[config.mk]
export PLATFORM = ihp-sg13g2
export DESIGN_NAME = sync_fifo_rd_stream
export DESIGN_NICKNAME = d
export VERILOG_FILES = /design/src/rtl/sync_fifo_rd_stream.sv
export SDC_FILE = /design/constraint.sdc
export NUM_CORES = 1
export LEC_CHECK = 0
export BUFFER_PORTS_ARGS = -buffer_cell sg13g2_buf_2
export CAP_MARGIN = 15
export CELL_PAD_IN_SITES_DETAIL_PLACEMENT = 0
export CELL_PAD_IN_SITES_GLOBAL_PLACEMENT = 1
export CORE_ASPECT_RATIO = 1.1
export CORE_MARGIN = 35
export CORE_UTILIZATION = 37
export CTS_CLUSTER_SIZE = 8
export DETAILED_ROUTE_END_ITERATION = 12
export PLACE_DENSITY_LB_ADDON = 0.1
export SYNTH_ARGS = -nofsm -noshare
export SYNTH_HDL_FRONTEND = slang
export SYNTH_SLANG_ARGS = --single-unit
[constraint.sdc]
create_clock -name clk -period 0.9 [get_ports clk]
set_input_delay 0.18 -clock clk [delete_from_list [all_inputs] [get_ports clk]]
set_output_delay 0.18 -clock clk [all_outputs]
set_load 0.005 [all_outputs]
[src/rtl/sync_fifo_rd_stream.sv]
// sync_fifo_rd_stream: read side of sync_fifo_ptr,
// re-presented as a valid/ready stream.
//
// Ports:
//   clk, rst_n       clock, sync active-low reset
//   fifo_empty       FIFO empty flag (registered)
//   fifo_data_out    FIFO read data, valid the edge
//                    after an accepted fifo_rd_en
//   fifo_rd_en       FIFO read strobe
//   m_valid/m_ready  stream handshake
//   m_data           stream word
//   m_level          words held in the output buffer
//   beat_cnt         words delivered
//   stall_cnt        cycles with m_valid & ~m_ready
//
// Build option: SYNC_FIFO_RD_STREAM_STATS_EN enables
// the beat/stall counters; otherwise they read 0.

module sync_fifo_rd_stream #(
  parameter int DATA_WIDTH = 8,
  parameter int CNT_WIDTH  = 16
) (
  input  logic                  clk,
  input  logic                  rst_n,
  input  logic                  fifo_empty,
  input  logic [DATA_WIDTH-1:0] fifo_data_out,
  output logic                  fifo_rd_en,
  output logic                  m_valid,
  input  logic                  m_ready,
  output logic [DATA_WIDTH-1:0] m_data,
  output logic [1:0]            m_level,
  output logic [CNT_WIDTH-1:0]  beat_cnt,
  output logic [CNT_WIDTH-1:0]  stall_cnt
);

  logic [DATA_WIDTH-1:0] mem [3];
  logic [1:0]            wr_ptr;
  logic [1:0]            rd_ptr;
  logic [1:0]            cnt;
  logic                  inflight;
  logic                  pop;
  logic [2:0]            occ;

  function automatic logic [1:0] ptr_next(
    input logic [1:0] p
  );
    return (p == 2'd2) ? 2'd0 : p + 2'd1;
  endfunction

  // A slot is reserved for every read in flight,
  // so issuing only while occ < 3 means a returning
  // word always has room. Issue never looks at
  // m_ready, keeping the consumer off this path.
  assign occ = 3'(cnt) + 3'(inflight);

  assign fifo_rd_en = rst_n & ~fifo_empty
                    & (occ < 3'd3);

  assign m_valid = (cnt != 2'd0);
  assign pop     = m_valid & m_ready;
  assign m_level = cnt;

  always_comb begin
    m_data = mem[0];
    unique case (rd_ptr)
      2'd1:    m_data = mem[1];
      2'd2:    m_data = mem[2];
      default: m_data = mem[0];
    endcase
  end

  always_ff @(posedge clk) begin
    if (!rst_n) begin
      cnt      <= 2'd0;
      wr_ptr   <= 2'd0;
      rd_ptr   <= 2'd0;
      inflight <= 1'b0;
    end else begin
      inflight <= fifo_rd_en;
      if (inflight)
        wr_ptr <= ptr_next(wr_ptr);
      if (pop)
        rd_ptr <= ptr_next(rd_ptr);
      cnt <= cnt + 2'(inflight) - 2'(pop);
    end
  end

  // Storage needs no reset; cnt gates visibility.
  always_ff @(posedge clk) begin
    if (rst_n && inflight) begin
      unique case (wr_ptr)
        2'd1:    mem[1] <= fifo_data_out;
        2'd2:    mem[2] <= fifo_data_out;
        default: mem[0] <= fifo_data_out;
      endcase
    end
  end

`ifdef SYNC_FIFO_RD_STREAM_STATS_EN
  logic [CNT_WIDTH-1:0] beat_q;
  logic [CNT_WIDTH-1:0] stall_q;

  always_ff @(posedge clk) begin
    if (!rst_n) begin
      beat_q  <= '0;
      stall_q <= '0;
    end else begin
      if (pop)
        beat_q <= beat_q + CNT_WIDTH'(1);
      if (m_valid && !m_ready)
        stall_q <= stall_q + CNT_WIDTH'(1);
    end
  end

  assign beat_cnt  = beat_q;
  assign stall_cnt = stall_q;
`else
  assign beat_cnt  = '0;
  assign stall_cnt = '0;
`endif

endmodule

==> flow_summary.yaml, run 1 <==
run_status:
  status: "finished, violations left"
  failed_checks: "negative setup slack"
floorplanning:
  dieHeight_um: 165
  core.rowCount: 24
  initial_core_util_pct: 38.8
  dieArea_um2: 25800
  die_x_um: 156
  taps: 0
  io_pins: 56
  core_um2: 7840
sta:
  setup_slack_ps: -180
  relSlewSlack_pct: 94.1
  setup_violations: 9
  period_needed_ps: 1080
  hold_violations: 0
  setup_tns_ps: -1340
  rsz0062_at_grt: "true"
  skew_ps: 2.86
  holdWs_ps: 156
  drv_fanout: 0
  max_freq_mhz: 926
  finalMaxSlewViolations: 0
  post-route-period-util_pct: 120
  worst_slew_pin_slew_ps: 149
detailed_routing:
  antenna_left: 0
  wl_um: 6740
  num_vias: 1174
  viasPerCell: 4.46
  firstDrtPassIters: 4
  drc_errors: 0
  wl_per_cell_um: 25.6
  detail_route.iter0.violations: 49
power:
  p_leak_uw: 0.254
  peakVddDrop_uv: 3340
  p_per_area_nw_per_um2: 874
  power_uw: 3540
critical_path:
  reg2reg_to: "rd_ptr[1]"
  arrival_ps: 900
  crit_path_end_kind: "primary output"
  path_class: "flip-flop to primary output"
  crit_end: "m_data[5]"
  r2r_start: "rd_ptr[0]"
  critPathLaunch: "rd_ptr[0]"
  rr_worst_depth: 6
  cp_data_required_time_ps: 720
  cp-start-kind: "flip-flop"
  critPathMaxFanout: 7
  ff2ff_setup_slack_ps: 40
global_route:
  grt_antenna_before_repair: 0
  grt_pass1_vias: 1303
  grt_max_degree: 9
  grt_use_total_pct: 3.59
  grt_first_pass_wirelength_um: 9650
  overflow: 0
yosys:
  syn_area_um2: 3040
  synth_top_area_share_pct: 49.9
  ys_seq_area_share_pct: 49.9
  ys_types: 20
  ys_ff_latch: 31
  syn_inst: 172
  yosys.area.top_type: "dfrbpq_1"
  synth.avg_cell_area_um2: 17.7
  ys.warnings.count: 2
  synth_area_leaders: "dfrbpq_1 (50%), mux2_1 (21%), buf_1 (8.3%)"
final_layout:
  num_antenna_cells: 0
  fin_nets: 270
  syn2layout_area_growth_pct: 33.2
  drive_gt1_share_pct: 23.6
  fill_cells: 481
place:
  io_buffers: 23
  gp_congestion: 0.527
  hpwl_um: 5370
clock_tree:
  clkLatencyLatePin_ps: 220
  numCtsBuffers: 9
  clk_pin_slew_worst_paths_ps: 40
  cts_tree: "built"
  cts.sinks: 31
  cts-root-buf: "buf_4"
  htree_levels: 3
  clockBufferDepth: 2
flow_run:
  cap_violations: 0
worst_hold_path:
  hp-class: "primary input to flip-flop"
[what timing repair did]
action	CTS	global route
setup buffers	13	0
hold buffers	0	0
pin swaps	8	5
endpoints found under the setup margin	10	27
cloned	0	0
gates resized for setup	20	8
[layout by cell type (no fill, tap or decap)]
master,n
mux2_1,35
tielo,32
tiehi,31
buf_2,27
dfrbpq_1,27
buf_1,17
o21ai_1,13
buf_8,13
nand2b_1,11
buf_4,9
a21oi_1,8
nor2_1,6
and2_1,6
inv_1,6
nor2_2,4
nor2b_1,4
dfrbpq_2,4
or2_1,2
nor3_2,2
a21oi_2,1
nand2_2,1
xor2_1,1
nor2b_2,1
nand3_1,1
and4_1,1
[metal layers]
metal | vias up | routed length, um | global-route usage, %
Metal5 | - | 0 | 0
Metal3 | 8 | 2500 | 4.97
Metal4 | 0 | 50 | 0
Metal1 | 690 | - | -
Metal2 | 476 | 4200 | 9.96
[flip-flops by register name, indices dropped and copies added (netlist names)]
signal,count
m_level,2
rd_ptr,2
inflight,1
mem,24
wr_ptr,2
[worst max-delay path, cell delays in order, from the launching register on]
cell and delay [ps]:
dfrbpq_2 220, buf_8 100, buf_8 70, nand2b_1 60
o21ai_1 50, a21oi_1 90, buf_2 90
[kinds of logic (layout without fill, tap and decap cells)]
kind of cell    count (synthesis)  count (layout)  synth area share, %
other cells                     2              63                0.477
flops                          31              31                 49.9
compound gates                 22              22                 6.56
xor+xnor                        1               1                0.477
simple gates                   39              39                 11.9
buf+inv                        42              72                 9.84
mux                            35              35                 20.9
[synthesized netlist by cell type (all sizes together)]
library cell  number
a21oi              9
and2               6
and4               1
buf               37
dfrbpq            31
inv                5
mux2              35
nand2              1
nand2b            11
nand3              1
nor2              10
nor2b              5
nor3               2
o21ai             13
or2                2
tiehi              1
tielo              1
xor2               1
[where the power goes]
group | total, uW | internal (uW) | switching, uW
clock network | 789 | 443 | 346
logic | 528 | 323 | 204
registers | 2220 | 2140 | 88.2
[per-stage QoR]
stage | area, um2 | utilization, % | std cells | setup slack (ps)
finish | 4050 | 51.7 | 263 | -180
global route | 4050 | 51.7 | 263 | -261
CTS | 4020 | 51.3 | 264 | -194
detailed placement | 3630 | 46.3 | 237 | -6.27
global placement | 3630 | 46.3 | 237 | 13.7
floorplan | 3490 | - | 233 | 5.48
[worst min path at each step]
stage | start | end | slack, ps | cells past startpoint
global route | fifo_empty | inflight | 150 | 3
global placement | mem[0][13] | mem[0][13] | 310 | 1
finish | fifo_empty | inflight | 160 | 3
detailed placement | mem[0][18] | mem[0][18] | 310 | 1
floorplan | rst_n | rd_ptr[0] | 270 | 1
CTS | fifo_empty | inflight | 150 | 3
[area by class of cell]
cell class | count | area, um2 | area share, %
clock buffer | 15 | 174 | 4.30
clock inverter | 1 | 5.44 | 0.134
inverter | 5 | 27.2 | 0.672
multi-input combinational | 97 | 1230 | 30.4
sequential | 31 | 1530 | 37.7
tie | 63 | 457 | 11.3
timing repair buffer | 51 | 631 | 15.6
(Power assumes the default switching activity.)
==> run 2, diff against run 1 <==
RECOVER_POWER = 100   (was not set)
SETUP_SLACK_MARGIN = 0.2   (was not set)
==> flow_summary.yaml, run 2 (synthesized netlist as in run 1, its figures left out) <==
flow_run:
  cap_violations: 0
sta:
  period_needed_ps: 1080
  holdWs_ps: 140
  post-route-period-util_pct: 119
  setup_tns_ps: -1520
  drv_fanout: 0
  worst_slew_pin_slew_ps: 174
  relSlewSlack_pct: 93.1
  finalMaxSlewViolations: 0
  hold_violations: 0
  setup_slack_ps: -175
  rsz0062_at_grt: "true"
  max_freq_mhz: 930
  setup_violations: 13
  skew_ps: 6.73
floorplanning:
  io_pins: 56
  core_um2: 7840
  taps: 0
  core.rowCount: 24
  dieHeight_um: 165
  initial_core_util_pct: 38.8
  die_x_um: 156
  dieArea_um2: 25800
global_route:
  overflow: 0
  grt_max_degree: 9
  grt_pass1_vias: 1320
  grt_use_total_pct: 3.62
  grt_first_pass_wirelength_um: 9560
  grt_antenna_before_repair: 0
final_layout:
  largest_register_ffs: 24
  final_common_cell: "mux2_1"
  layout_common_cells: "mux2_1 (35), tielo (32), tiehi (31)"
  fill_cells: 466
  regArea_um2: 1530
  syn2layout_area_growth_pct: 37.6
  drive_gt1_share_pct: 23.9
  final_area_um2: 4190
  fin_nets: 276
  multi_input_area_um2: 1250
  num_antenna_cells: 0
  regMostFlops: "mem"
detailed_routing:
  drc_errors: 0
  viasPerCell: 4.45
  detail_route.iter0.violations: 43
  antenna_left: 0
  firstDrtPassIters: 4
  num_vias: 1193
  dr_wl_metal4_um: 48
  wl_metal2_um: 3860
  wl_per_cell_um: 25.1
  wl_metal3_um: 2810
  wl_um: 6720
clock_tree:
  clk_pin_slew_worst_paths_ps: 40
  cts_tree: "built"
  clkLatencyLatePin_ps: 220
  postCtsHoldBufs: 0
  htree_levels: 3
  numCtsBuffers: 9
  clockBufferDepth: 2
  cts-root-buf: "buf_4"
  cts.sinks: 31
critical_path:
  crit_buf_inv: 2
  max_stage_delay_ps: 230
  critPathMaxFanout: 8
  cp_top_family: "flip-flops"
  r2r_start: "m_level[0]"
  path_class: "flip-flop to primary output"
  cp_data_required_time_ps: 720
  cp-start-kind: "flip-flop"
  ff2ff_setup_slack_ps: -40
  rr_worst_depth: 6
  arrival_ps: 900
  path_cells: "buf_8, mux2_1, nor2_2, a21oi_2, buf_2"
  reg2reg_to: "rd_ptr[1]"
  cpMaxStageDelayCell: "dfrbpq_2"
  crit_path_end_kind: "primary output"
run_status:
  status: "finished, violations left"
  failed_checks: "negative setup slack"
worst_hold_path:
  whs_path_depth: 3
  min_from: "fifo_empty"
  hp-class: "primary input to flip-flop"
  worst_hold_path.endpoint: "inflight"
power:
  power_uw: 3560
  p_per_area_nw_per_um2: 849
  peakVddDrop_uv: 3880
  p_leak_uw: 0.252
place:
  gp_congestion: 0.546
  io_buffers: 23
  dpl_cell_area_um2: 3600
  hpwl_um: 5230
==> run 2: metrics by stage <==
step | setup slack (ps) | util, % | cells
6_report | -175 | 53.4 | 268
5_1_grt | -250 | 53.4 | 268
4_1_cts | -201 | 51.4 | 264
3_5_place_dp | -0.262 | 45.9 | 232
3_3_place_gp | 22.0 | 45.9 | 232
2_1_floorplan | 6.85 | - | 233
==> run 2: what timing repair did <==
item,in CTS,in global routing
pin swaps,10,5
resized for setup,20,15
endpoints found under the setup margin,40,43
setup buffers,17,4
==> run 2: metal layers <==
metal	track usage (%)	share of wire [%]
Metal5	0	0
Metal4	0	0.71
Metal3	5.65	42
Metal2	9.22	57
==> run 2: power by group <==
part	switching [uW]	internal, uW	total, uW
combinational	213	347	560
sequential	82.2	2140	2220
clock	347	431	778
total	643	2910	3560
==> run 2: layout make-up <==
class | instances | share of cell area (%)
clock inverters | 1 | 0.130
tie cells | 63 | 10.9
flip-flops and latches | 31 | 36.4
inverters | 5 | 0.650
multi-input cells | 97 | 29.8
repair buffers | 57 | 18.1
clock buffers | 14 | 3.99
==> run 2: worst max path at each step <==
| stage | start | to | slack (ps) | cells past startpoint |
|---|---|---|---|---|
| global route | rd_ptr[0] | m_data[7] | -250 | 5 |
| detailed placement | rd_ptr[0] | m_data[5] | -0.3 | 6 |
| floorplan | inflight | mem[0][16] | 7 | 3 |
| finish | rd_ptr[0] | m_data[4] | -180 | 5 |
| CTS | rd_ptr[0] | m_data[3] | -200 | 5 |
| global placement | rd_ptr[0] | m_data[3] | 20 | 5 |
==> run 2: worst register-to-register path, stage delays in order, from the launching register on <==
cell	delay, ps
dfrbpq_1	200
buf_8	90
buf_16	70
buf_1	60
o21ai_1	140
mux2_1	200
and2_1	70
==> run 3, diff against run 2 <==
CORE_UTILIZATION = 44   (was 37)
GPL_TIMING_DRIVEN = 0   (was not set)
clock period = 1.25 ns   (was 0.9 ns; I/O delays follow)
==> flow_summary.yaml, run 3 (synthesized netlist as in run 1, its figures left out) <==
run_status:
  status: "finished, violations left"
  failed_checks: "negative setup slack"
clock_tree:
  htree_levels: 3
  cts-root-buf: "buf_4"
  postCtsHoldBufs: 0
  clk_pin_slew_worst_paths_ps: 40
  numCtsBuffers: 9
  clockBufferDepth: 2
  clkLatencyLatePin_ps: 220
  cts.sinks: 31
  cts_tree: "built"
critical_path:
  cpMaxStageDelayCell: "dfrbpq_1"
  arrival_ps: 1030
  path_class: "flip-flop to primary output"
  ff2ff_setup_slack_ps: 260
  critPathLaunch: "rd_ptr[0]"
  crit_end: "m_data[5]"
  rr_worst_depth: 3
  path_cells: "buf_2, buf_8, buf_16, buf_16, mux2_1, nor2_1, a21oi_1, buf_2"
  cp-start-kind: "flip-flop"
  reg2reg_to: "mem[0][5]"
  crit_buf_inv: 5
  cp_data_required_time_ps: 1000
  cp_top_family: "buffers and inverters"
  max_stage_delay_ps: 180
  r2r_start: "inflight"
  worst-path-stages: 8
  crit_path_end_kind: "primary output"
  critPathMaxFanout: 8
sta:
  setup_tns_ps: -102
  hold_violations: 0
  holdWs_ps: 206
  relSlewSlack_pct: 88.8
  drv_fanout: 0
  max_freq_mhz: 781
  setup_slack_ps: -30.8
  finalMaxSlewViolations: 0
  setup_violations: 6
  post-route-period-util_pct: 102
  skew_ps: 3.94
  rsz0062_at_grt: "true"
  period_needed_ps: 1280
  worst_slew_pin_slew_ps: 280
final_layout:
  regArea_um2: 1520
  num_antenna_cells: 0
  fill_cells: 360
  largest_register_ffs: 24
  layout_common_cells: "buf_1 (36), mux2_1 (35), tielo (32)"
  fin_nets: 293
  regMostFlops: "mem"
  syn2layout_area_growth_pct: 35.7
  multi_input_area_um2: 1220
  drive_gt1_share_pct: 19.3
  final_common_cell: "buf_1"
flow_run:
  cap_violations: 0
place:
  io_buffers: 23
  hpwl_um: 5240
  pre_cts_ws_ps: -197
  gp_congestion: 0.528
floorplanning:
  taps: 0
  die_x_um: 149
  io_pins: 56
  initial_core_util_pct: 46.2
  core.rowCount: 22
  dieArea_um2: 23500
  core_um2: 6590
  dieHeight_um: 157
global_route:
  overflow: 0
  grt_first_pass_wirelength_um: 9810
  grt_pass1_vias: 1393
  grt_antenna_before_repair: 0
  grt_max_degree: 9
  grt_use_total_pct: 4.00
detailed_routing:
  wl_metal2_um: 3840
  wl_metal3_um: 2860
  drc_errors: 0
  viasPerCell: 4.58
  wl_um: 6790
  antenna_left: 0
  firstDrtPassIters: 4
  num_vias: 1281
  detail_route.iter0.violations: 51
  dr_wl_metal4_um: 88
  wl_per_cell_um: 24.3
worst_hold_path:
  whs_path_depth: 3
  hp-class: "primary input to flip-flop"
power:
  peakVddDrop_uv: 3670
  p_per_area_nw_per_um2: 603
  power_uw: 2490
  p_leak_uw: 0.177
## run 3: changes by cell type in the layout (fill, tap and decap cells not counted)
cell      previous run  this run
buf_1               24        36
buf_2               23        30
buf_8               11         6
dfrbpq_1            27        31
dfrbpq_2             4         0
nor2_1               4         7
nor2_2               6         3
a21oi_1              6         8
a21oi_2              3         1
buf_16               3         2
buf_4               10         9
nor2b_1              4         5
nor2b_2              1         0
## run 3: worst register-to-register path: cells and delay by family (launching register included)
| kind | cells | stage delay [ps] |
|---|---|---|
| flip-flops | 1 | 260 |
| multiplexers | 1 | 230 |
| AND/OR/NAND/NOR | 2 | 390 |
## run 3: through the flow
| step | instances | utilization, % | instance area [um2] |
|---|---|---|---|
| 5_1_grt | 280 | 62.7 | 4130 |
| 3_5_place_dp | 261 | 56.6 | 3730 |
| 4_1_cts | 279 | 62.1 | 4090 |
| 3_3_place_gp | 256 | 56.1 | 3690 |
| 2_1_floorplan | 233 | - | 3490 |
| 6_report | 280 | 62.7 | 4130 |
## run 3: repair_timing
| item | in CTS | in global routing |
|---|---|---|
| setup buffers | 8 | 1 |
| endpoints found under the setup margin | 26 | 9 |
| gates resized for setup | 21 | 8 |
| pin swaps | 5 | 3 |
## run 3: cell type report
class	count	area share [%]
buffer	37	7.96
clock inverter	1	0.132
multi-input combinational	97	29.6
clock buffer	9	3.16
inverter	5	0.659
tie	63	11.1
timing repair buffer	37	10.6
sequential	31	36.8
## run 3: worst min-delay path by stage
stage / from / slack (ps) / to
final: fifo_empty / 210 / inflight
after global placement: mem[0][15] / 310 / mem[0][15]
after floorplan: mem[0][10] / 300 / mem[0][10]
after CTS: fifo_empty / 200 / inflight
after detailed placement: mem[0][19] / 310 / mem[0][19]
after global routing: fifo_empty / 200 / inflight
## run 3: power breakdown
group	switching (uW)	total [uW]	internal (uW)
Clock	236	501	265
Sequential	61.9	1600	1540
Combinational	153	391	238
## run 3: routing by layer
layer | track usage, % | up-vias | part of all wire (%)
Metal4 | 0 | 0 | 1.3
Metal3 | 6.32 | 12 | 42
Metal2 | 10.1 | 546 | 57
Metal5 | 0 | - | 0
Metal1 | - | 723 | -
